File: config.mk
export PLATFORM = asap7
export DESIGN_NAME = dmem_arbiter
export DESIGN_NICKNAME = d
export VERILOG_FILES = /design/src/rtl/dmem_arbiter.sv
export SDC_FILE = /design/constraint.sdc
export NUM_CORES = 1
export LEC_CHECK = 0
export BUFFER_PORTS_ARGS = -buffer_cell BUFx2_ASAP7_75t_R
export CORE_MARGIN = 2
export CORE_UTILIZATION = 50
export CORNER = BC
export CTS_CLUSTER_SIZE = 24
export DETAILED_ROUTE_END_ITERATION = 12
export PLACE_DENSITY = 0.9
export SYNTH_ARGS = -nofsm -noshare
export SYNTH_HDL_FRONTEND = slang
export SYNTH_SLANG_ARGS = --single-unit
File: constraint.sdc
# times in ps, capacitances in fF
create_clock -name clk -period 440 [get_ports clk]
set_input_delay 88 -clock clk [delete_from_list [all_inputs] [get_ports clk]]
set_output_delay 88 -clock clk [all_outputs]
set_load 10 [all_outputs]
File: src/rtl/dmem_arbiter.sv
// Data memory arbiter: shares one synchronous single-port SRAM between the
// CPU load/store port and a debug/DMA port. Each access runs through a fixed
// IDLE -> ISSUE -> RESP sequence. The CPU is stalled until its access
// completes, and debug reads return data with a registered completion pulse.
//
// state | meaning
// ------+--------------------------------------------------------------
// IDLE  | arbitrate, latch winner's request and owner
// ISSUE | drive the latched request onto the memory port (mem_en=1)
// RESP  | memory data valid; complete the CPU access or capture debug data
module dmem_arbiter #(
    parameter int AW           = 32,
    parameter int DW           = 32,
    parameter int DBG_MAX_WAIT = 4
) (
    input  logic          clk,
    input  logic          reset,
    input  logic          cpu_req,
    input  logic          cpu_we,
    input  logic [AW-1:0] cpu_addr,
    input  logic [DW-1:0] cpu_wdata,
    output logic          cpu_stall,
    output logic [DW-1:0] cpu_rdata,
    input  logic          dbg_valid,
    input  logic          dbg_we,
    input  logic [AW-1:0] dbg_addr,
    input  logic [DW-1:0] dbg_wdata,
    output logic          dbg_ready,
    output logic          dbg_rvalid,
    output logic [DW-1:0] dbg_rdata,
    output logic          mem_en,
    output logic          mem_we,
    output logic [AW-1:0] mem_addr,
    output logic [DW-1:0] mem_wdata,
    input  logic [DW-1:0] mem_rdata
);

    localparam int            WW       = $clog2(DBG_MAX_WAIT + 1);
    localparam logic [WW-1:0] WAIT_MAX = WW'(DBG_MAX_WAIT);

    localparam logic [1:0] S_IDLE  = 2'd0;
    localparam logic [1:0] S_ISSUE = 2'd1;
    localparam logic [1:0] S_RESP  = 2'd2;

    localparam logic OWN_CPU = 1'b0;
    localparam logic OWN_DBG = 1'b1;

    logic [1:0]    r_state;
    logic          r_owner;
    logic          r_we;
    logic [AW-1:0] r_addr;
    logic [DW-1:0] r_wdata;
    logic [WW-1:0] r_wait_cnt;
    logic          r_dbg_rvalid;
    logic [DW-1:0] r_dbg_rdata;

    logic w_idle;
    logic w_issue;
    logic w_resp_cpu;
    logic w_resp_dbg;
    logic w_dbg_win;
    logic w_grant;
    logic w_dbg_ready;

    // Arbitration: CPU wins ties until a waiting debug request has been
    // outranked long enough; ready is suppressed while reset is asserted.
    always_comb begin
        w_idle      = (r_state == S_IDLE);
        w_issue     = (r_state == S_ISSUE);
        w_resp_cpu  = (r_state == S_RESP) && (r_owner == OWN_CPU);
        w_resp_dbg  = (r_state == S_RESP) && (r_owner == OWN_DBG);
        w_dbg_win   = dbg_valid && (!cpu_req || (r_wait_cnt >= WAIT_MAX));
        w_grant     = w_idle && (cpu_req || dbg_valid);
        w_dbg_ready = reset && w_idle && w_dbg_win;
    end

    // Access sequencer: one grant, one memory cycle, one response cycle.
    always_ff @(posedge clk or negedge reset) begin
        if (!reset) begin
            r_state <= S_IDLE;
        end else begin
            case (r_state)
                S_IDLE:  r_state <= w_grant ? S_ISSUE : S_IDLE;
                S_ISSUE: r_state <= S_RESP;
                S_RESP:  r_state <= S_IDLE;
                default: r_state <= S_IDLE;
            endcase
        end
    end

    // Latch the winning request so later requester changes cannot disturb it.
    always_ff @(posedge clk or negedge reset) begin
        if (!reset) begin
            r_owner <= OWN_CPU;
            r_we    <= 1'b0;
            r_addr  <= '0;
            r_wdata <= '0;
        end else if (w_grant) begin
            r_owner <= w_dbg_win ? OWN_DBG : OWN_CPU;
            r_we    <= w_dbg_win ? dbg_we    : cpu_we;
            r_addr  <= w_dbg_win ? dbg_addr  : cpu_addr;
            r_wdata <= w_dbg_win ? dbg_wdata : cpu_wdata;
        end
    end

    // Starvation counter for a debug request that keeps losing to the CPU.
    always_ff @(posedge clk or negedge reset) begin
        if (!reset) begin
            r_wait_cnt <= '0;
        end else if (!dbg_valid || w_dbg_ready) begin
            r_wait_cnt <= '0;
        end else if (r_wait_cnt != WAIT_MAX) begin
            r_wait_cnt <= r_wait_cnt + WW'(1);
        end
    end

    // Debug completion: pulse one cycle after RESP, hold read data until the next.
    always_ff @(posedge clk or negedge reset) begin
        if (!reset) begin
            r_dbg_rvalid <= 1'b0;
            r_dbg_rdata  <= '0;
        end else begin
            r_dbg_rvalid <= w_resp_dbg;
            if (w_resp_dbg && !r_we) begin
                r_dbg_rdata <= mem_rdata;
            end
        end
    end

    // Output decode; memory port is quiet outside ISSUE so reset drops mem_en at once.
    always_comb begin
        mem_en     = w_issue;
        mem_we     = w_issue && r_we;
        mem_addr   = w_issue ? r_addr  : '0;
        mem_wdata  = w_issue ? r_wdata : '0;
        cpu_stall  = cpu_req && !w_resp_cpu;
        cpu_rdata  = (w_resp_cpu && !r_we) ? mem_rdata : '0;
        dbg_ready  = w_dbg_ready;
        dbg_rvalid = r_dbg_rvalid;
        dbg_rdata  = r_dbg_rdata;
    end

endmodule

==> results of run 1 <==
## metal layers
metal  routed length (um)  vias to the layer above
M4                    496                      173
M1                      -                     2873
M5                    198                        2
M2                    852                     4205
M7                      0                        -
M3                   1130                      752
M6                      0                        0
## cells by family after synthesis
kind of cell           count (synthesis)
flip-flops                           104
other                                  1
AND/OR/NAND/NOR                      208
XOR/XNOR                               1
buffers and inverters                111
AO/OA/AOI/OAI                        232
## metrics by stage
| step | util (%) | worst slack [ps] | hold WS (ps) | cells |
|---|---|---|---|---|
| final | 65.4 | 44.8 | 39.7 | 1116 |
| after global routing | 65.4 | 30.4 | 40.5 | 1116 |
| after CTS | 65.4 | 43.5 | 39.8 | 1116 |
| after detailed placement | 64.4 | 100 | 39.6 | 1100 |
| after global placement | 64.4 | 105 | 39.1 | 1100 |
| after floorplan | - | 172 | 38.2 | 760 |
## critical path, stage by stage, from the launching register on
cell and delay (ps):
DFFASRHQNx1 62, INVx1 12, BUFx3 33, AND4x1 86, AND2x2 30, BUFx2 26
## worst max path at each step
stage	start	endpoint	slack, ps	depth (start not counted)
after floorplan	dbg_valid	dbg_ready	172	3
after global placement	r_state[1]	cpu_rdata[14]	105	5
after detailed placement	r_state[1]	cpu_rdata[20]	100	5
after CTS	r_state[1]	cpu_rdata[20]	44	5
after global routing	r_state[1]	cpu_rdata[25]	30	5
final	r_state[1]	cpu_rdata[28]	45	5
## final cells by class
class                   instances  area, um2  area share (%)
inverters                      42       1.87            1.55
tie cells                     104       4.55            3.78
flip-flops and latches        104       39.4            32.8
clock inverters                 2      0.204           0.170
clock buffers                  14       1.75            1.46
repair buffers                309       23.0            19.1
well taps                     100       2.92            2.43
multi-input cells             441       46.5            38.7
## report_power, final
part           switching (mW)  leakage, nW  total [mW]  internal [mW]
Sequential              0.132         12.2       0.742          0.610
Clock                   0.120         1.58       0.221          0.102
Combinational            1.15         43.7        1.72          0.568
## flip-flops by register name, indices dropped and copies added (netlist names)
name        flops
dbg_rdata      32
r_addr         32
r_wdata        32
r_wait_cnt      3
r_state         2
dbg_rvalid      1
r_owner         1
r_we            1
## cells in the final DEF (no fill, tap or decap), types with 2 or more instances in the layout
cell type and instances:
AO21x1 31, OA21x2 65, NOR2x1 64, BUFx2 299, AOI21x1 2, NAND2x1 66
OR3x1 2, AND5x1 32, DFFASRHQNx1 104, TIEHIx1 104, AND3x1 5, BUFx3 6
BUFx6f 5, OAI21x1 67, BUFx4 9, INVx2 2, AOI22x1 64, AND2x2 35
INVx1 40, INVx5 2, BUFx8 3
==> qor.yml, run 1 <==
synth-adder-area-share_pct: 0
dp.final_hpwl_um: 2020
r2r-start: "r_state[0]"
cts_sinks: 104
yosysWarnings: 1
synth-simple-area-share_pct: 20.5
clkTransAtPathRegs_ps: 21
netlist_area_um2: 93.3
antennaDiodeCount: 0
fin_crit_sh_pct: 89.8
hold_violations: 0
crit_arrival_ps: 307
grt-busiest-layer: "M2"
hold-path-endpoint: "r_addr[0]"
netlist.area_leader.share_pct: 42.2
cts_tree: "built"
htreeDepth: 3
hp-class: "flop to flop"
remaining_drc_errors: 0
cp_max_fo: 34
r2r_setup_slack_ps: 131
ys_ff_latch: 104
stdcell_area_um2: 120
grt_util_m4_pct: 6.99
maxSlewViolCount: 35
fp.dieH_um: 17.7
cts_hold_buffers: 0
firstDrtPassIters: 4
drt_first_iter_violations: 234
postRouteAntennaNets: 0
synth_compound_area_share_pct: 29.0
yosysSeqAreaShare_pct: 42.3
grt_max_degree: 105
cts_resized: 0
port_buffers: 298
dpl_cell_area_um2: 118
worstPathRequired_ps: 352
avgSynthCellArea_um2: 0.142
cts_root_buf: "BUFx4"
critPathLaunchType: "flop"
cts_buffer_depth: 2
m3_usage_pct: 17.6
synth_xor_area_share_pct: 0.172
p_leak_nw: 57.5
die-width_um: 17.7
syn_to_final_growth_pct: 28.8
numCtsBuffers: 9
period_needed_ps: 395
fmax_mhz: 2530
endpoint_kind: "output port"
m2_usage_pct: 20.5
violations: "max-slew violations"
layout-drive-gt1-share_pct: 42.5
wl_per_cell_um: 2.40
path_class: "flop to output port"
cts_setup_buffers: 0
r2r_end: "r_wdata[8]"
design.core.area_um2: 184
r2r_cells: 5
ys_top_cells_by_count: "DFFASRHQNx1, NAND2x1, OAI21x1"
synth_top_cell_by_area: "DFFASRHQNx1"
fill_cells: 926
clock_skew_ps: 3.55
synth_comb_area_leader: "compound AO/OA/AOI/OAI gates"
async_flop_share_pct: 100
yosysUniqueCellTypes: 25
grt_pass1_wl_um: 3910
die_area_um2: 312
setup_viol: 0
holdPathStages: 1
viasPerCell: 7.17
slew_headroom_pct: -13.5
cap_violations: 0
clock_latency_ps: 49
synth_top_flop_cell: "DFFASRHQNx1"
grt_remaining_overflow: 0
routabilityCongestion: 0.571
rsz0062_at_grt: "false"
ys_top_cells_by_area: "DFFASRHQNx1, AOI22x1, OAI21x1, OA21x2, NAND2x1"
postSynthCellCount: 657
vdd_drop_max_mv: 7.28
grt_usage_pct: 9.93
io-pin-count: 299
p_total_mw: 2.68
initial_core_util_pct: 50.8
vias: 8005
drt-total-wl_um: 2670
tightest_slew_ps: 363
first_global_vias: 7098
power.density_nw_per_um2: 22300
row_count: 50
min_from: "r_addr[0]"
status: "complete, but fails checks"
setup-tns-final_ps: 0
synth.most_common_cell: "DFFASRHQNx1"
nets: 1177
Note: power is estimated with default switching activity, not from simulation.
==> run 2: changes to the inputs <==
--- a/config.mk
+++ b/config.mk
@@ -5,13 +5,14 @@
 export SDC_FILE = /design/constraint.sdc
 export NUM_CORES = 1
 export LEC_CHECK = 0
+export ABC_AREA = 1
 export BUFFER_PORTS_ARGS = -buffer_cell BUFx2_ASAP7_75t_R
 export CORE_MARGIN = 2
 export CORE_UTILIZATION = 50
 export CORNER = BC
 export CTS_CLUSTER_SIZE = 24
 export DETAILED_ROUTE_END_ITERATION = 12
-export PLACE_DENSITY = 0.9
+export PLACE_DENSITY = 0.89
 export SYNTH_ARGS = -nofsm -noshare
 export SYNTH_HDL_FRONTEND = slang
 export SYNTH_SLANG_ARGS = --single-unit
==> run 2 against run 1 <==
Compared with the run above:
- clock-buffer cell count fell by 1
- flip-flop and latch count did not move
- largest cell class unchanged
- die area rose by 7.0%
- worst setup slack improved by 6.8 ps
- clock power barely moved
- critical path type unchanged
- the flow now finishes without violations
- synthesized area rose by 9.1%
- register-to-register slack got worse by 15 ps
==> qor.yml, run 2 <==
status: "completed"
setup_viol: 0  # unchanged
cap_violations: 0  # unchanged
clock_latency_ps: 50  # about the same
port_buffers: 298  # unchanged
numCtsBuffers: 9  # unchanged
fill_cells: 1077  # +16%
fp.dieH_um: 18.3  # +3.4%
avgSynthCellArea_um2: 0.134  # -5.3%
ys_top_cells_by_area: "DFFASRHQNx1, OAI21x1, NOR2x1, AND3x1, NAND3x1"
post-route-util_pct: 64.3  # -1.1 points
pre_cts_ws_ps: 108  # +7.34 ps
synth_top_cell_by_area: "DFFASRHQNx1"
cts_hold_buffers: 0  # unchanged
dpl_cell_area_um2: 126  # +6.9%
drt_first_iter_violations: 221  # -5.6%
power.density_nw_per_um2: 21500  # -3.5%
period_needed_ps: 388  # -6.82 ps
dp.final_hpwl_um: 2110  # +4.5%
tightest_slew_ps: 257  # -106 ps
postRouteAntennaNets: 0  # unchanged
netlist_area_um2: 102  # +9.1%
wl_per_cell_um: 2.34  # -2.4%
critPathLaunchType: "flop"
cts_root_buf: "BUFx4"
worst_slack_ps: 51.6  # +6.82 ps
syn_to_final_growth_pct: 26.0
fin_crit_sh_pct: 88.3  # -1.6 points
nets: 1273  # +8.2%
remaining_drc_errors: 0  # unchanged
antennaDiodeCount: 0  # unchanged
first_global_vias: 7573  # +6.7%
drt-total-wl_um: 2840  # +6.3%
stdcell_area_um2: 128  # +6.7%
cts_tree: "built"
cts_buffer_depth: 2  # unchanged
most-common-layout-cells: "BUFx2, OAI21x1, DFFASRHQNx1, TIEHIx1, INVx1"
cts_resized: 0  # unchanged
worstPathRequired_ps: 352  # about the same
setup-tns-final_ps: 0  # unchanged
grt_usage_pct: 10.0  # +0.11 points
cts_sinks: 104  # unchanged
wl_m2_um: 887  # +4.1%
dr_wl_m3_um: 1240  # +9.8%
final_common_cell: "BUFx2"
vdd_drop_max_mv: 5.65  # -22%
rsz0062_at_grt: "false"
design.core.area_um2: 199  # +8.5%
finalNonFillerCells: 1216  # +9.0%
synth.most_common_cell: "OAI21x1"
yosysSeqAreaShare_pct: 38.7  # -3.5 points
register_area_um2: 39.4  # unchanged
viasPerCell: 6.88  # -4.2%
layout-drive-gt1-share_pct: 30.3  # -12 points
synth_top_flop_cell: "DFFASRHQNx1"
p_leak_nw: 59.3  # +3.1%
die-width_um: 18.3  # +3.4%
ys_ff_latch: 104  # unchanged
endpoint_kind: "output port"
hp-class: "flop to flop"
multi_input_area_um2: 51.8  # +11%
cts_setup_buffers: 0  # unchanged
path_class: "flop to output port"
ys_top_cells_by_count: "OAI21x1, DFFASRHQNx1, INVx1"
firstDrtPassIters: 4  # unchanged
vias: 8360  # +4.4%
routabilityCongestion: 0.571  # unchanged
maxSlewViolCount: 0  # -100%
grt_pass1_wl_um: 4320  # +10%
io-pin-count: 299  # unchanged
fmax_mhz: 2570  # +1.8%
hold_ws_ps: 44.1  # +4.39 ps
grt_max_degree: 105  # unchanged
hold_violations: 0  # unchanged
slew_headroom_pct: 19.8  # +33 points
cp_max_fo: 43  # +26%
wl_m4_um: 494  # -0.40%
grt_remaining_overflow: 0  # unchanged
clock_skew_ps: 3.38  # -0.171 ps
netlist.area_leader.share_pct: 38.7  # -3.5 points
die_area_um2: 334  # +7.0%
crit_arrival_ps: 300  # -7 ps
yosysWarnings: 1  # unchanged
dp_cells: 1200  # +9.1%
p_total_mw: 2.76  # +3.0%
clkTransAtPathRegs_ps: 22  # about the same
row_count: 52  # +4.0%
yosysUniqueCellTypes: 20  # -20%
htreeDepth: 3  # unchanged
postSynthCellCount: 757  # +15%
initial_core_util_pct: 51.1  # +0.26 points
async_flop_share_pct: 100  # unchanged
[run 2: changes by cell type in the layout (fill, tap and decap cells not counted), sizes merged, moves of 31 or more]
| cell | delta |
|---|---|
| OAI21 | +163 |
| OA21 | -65 |
| AOI22 | -64 |
| INV | +63 |
| AND3 | +60 |
| AND2 | -34 |
| AND5 | -32 |
| NAND3 | +32 |
| AND4 | +31 |
| AO21 | -31 |
| NAND2 | -31 |
[run 2: cells by family after synthesis]
group / after synthesis / synth area share [%]
buf+inv: 177 / 10.4
xor+xnor: 2 / 0.315
other cells: 1 / 0.0430
simple gates: 241 / 23.9
compound gates: 232 / 26.6
flops: 104 / 38.7
[run 2: routing by layer]
layer	GRT usage, %	share of wire, %	vias up
M7	0	0	-
M2	20.0	31	4362
M6	0	0	0
M5	5.10	8.0	2
M4	6.86	17	189
M1	-	-	3085
M3	17.9	43	722
[run 2: power breakdown]
| part | internal, mW | switching (mW) |
|---|---|---|
| clock | 0.0929 | 0.125 |
| combinational | 0.511 | 1.35 |
| sequential | 0.617 | 0.0730 |
[run 2: worst paths after layout]
path                       startpoint       endpoint  slack, ps  cells past startpoint
setup / recovery           r_state[0]  cpu_rdata[23]         52                      4
hold / removal              r_addr[7]      r_addr[7]         44                      3
setup reg to reg           r_state[0]  dbg_rdata[15]        116                      5
hold reg to reg             r_addr[7]      r_addr[7]         44                      3
max in group asynchronous       reset     r_addr[25]        321                      2
min in group asynchronous       reset        r_owner         60                      2
[run 2: worst max-delay path, stage by stage (launching register included)]
cell and delay (ps):
DFFASRHQNx1 56, INVx2 49, NOR2x2 65, AND4x1 36, BUFx2 27
[run 2: area by class of cell]
type                            instances  share of cell area [%]
Sequential cell                       104                    30.7
Inverter                              104                    3.57
Clock buffer                           13                    1.23
Tie cell                              104                    3.55
Multi-Input combinational cell        475                    40.3
Clock inverter                          3                   0.216
Timing Repair Buffer                  309                    18.0
Tap cell                              104                    2.36
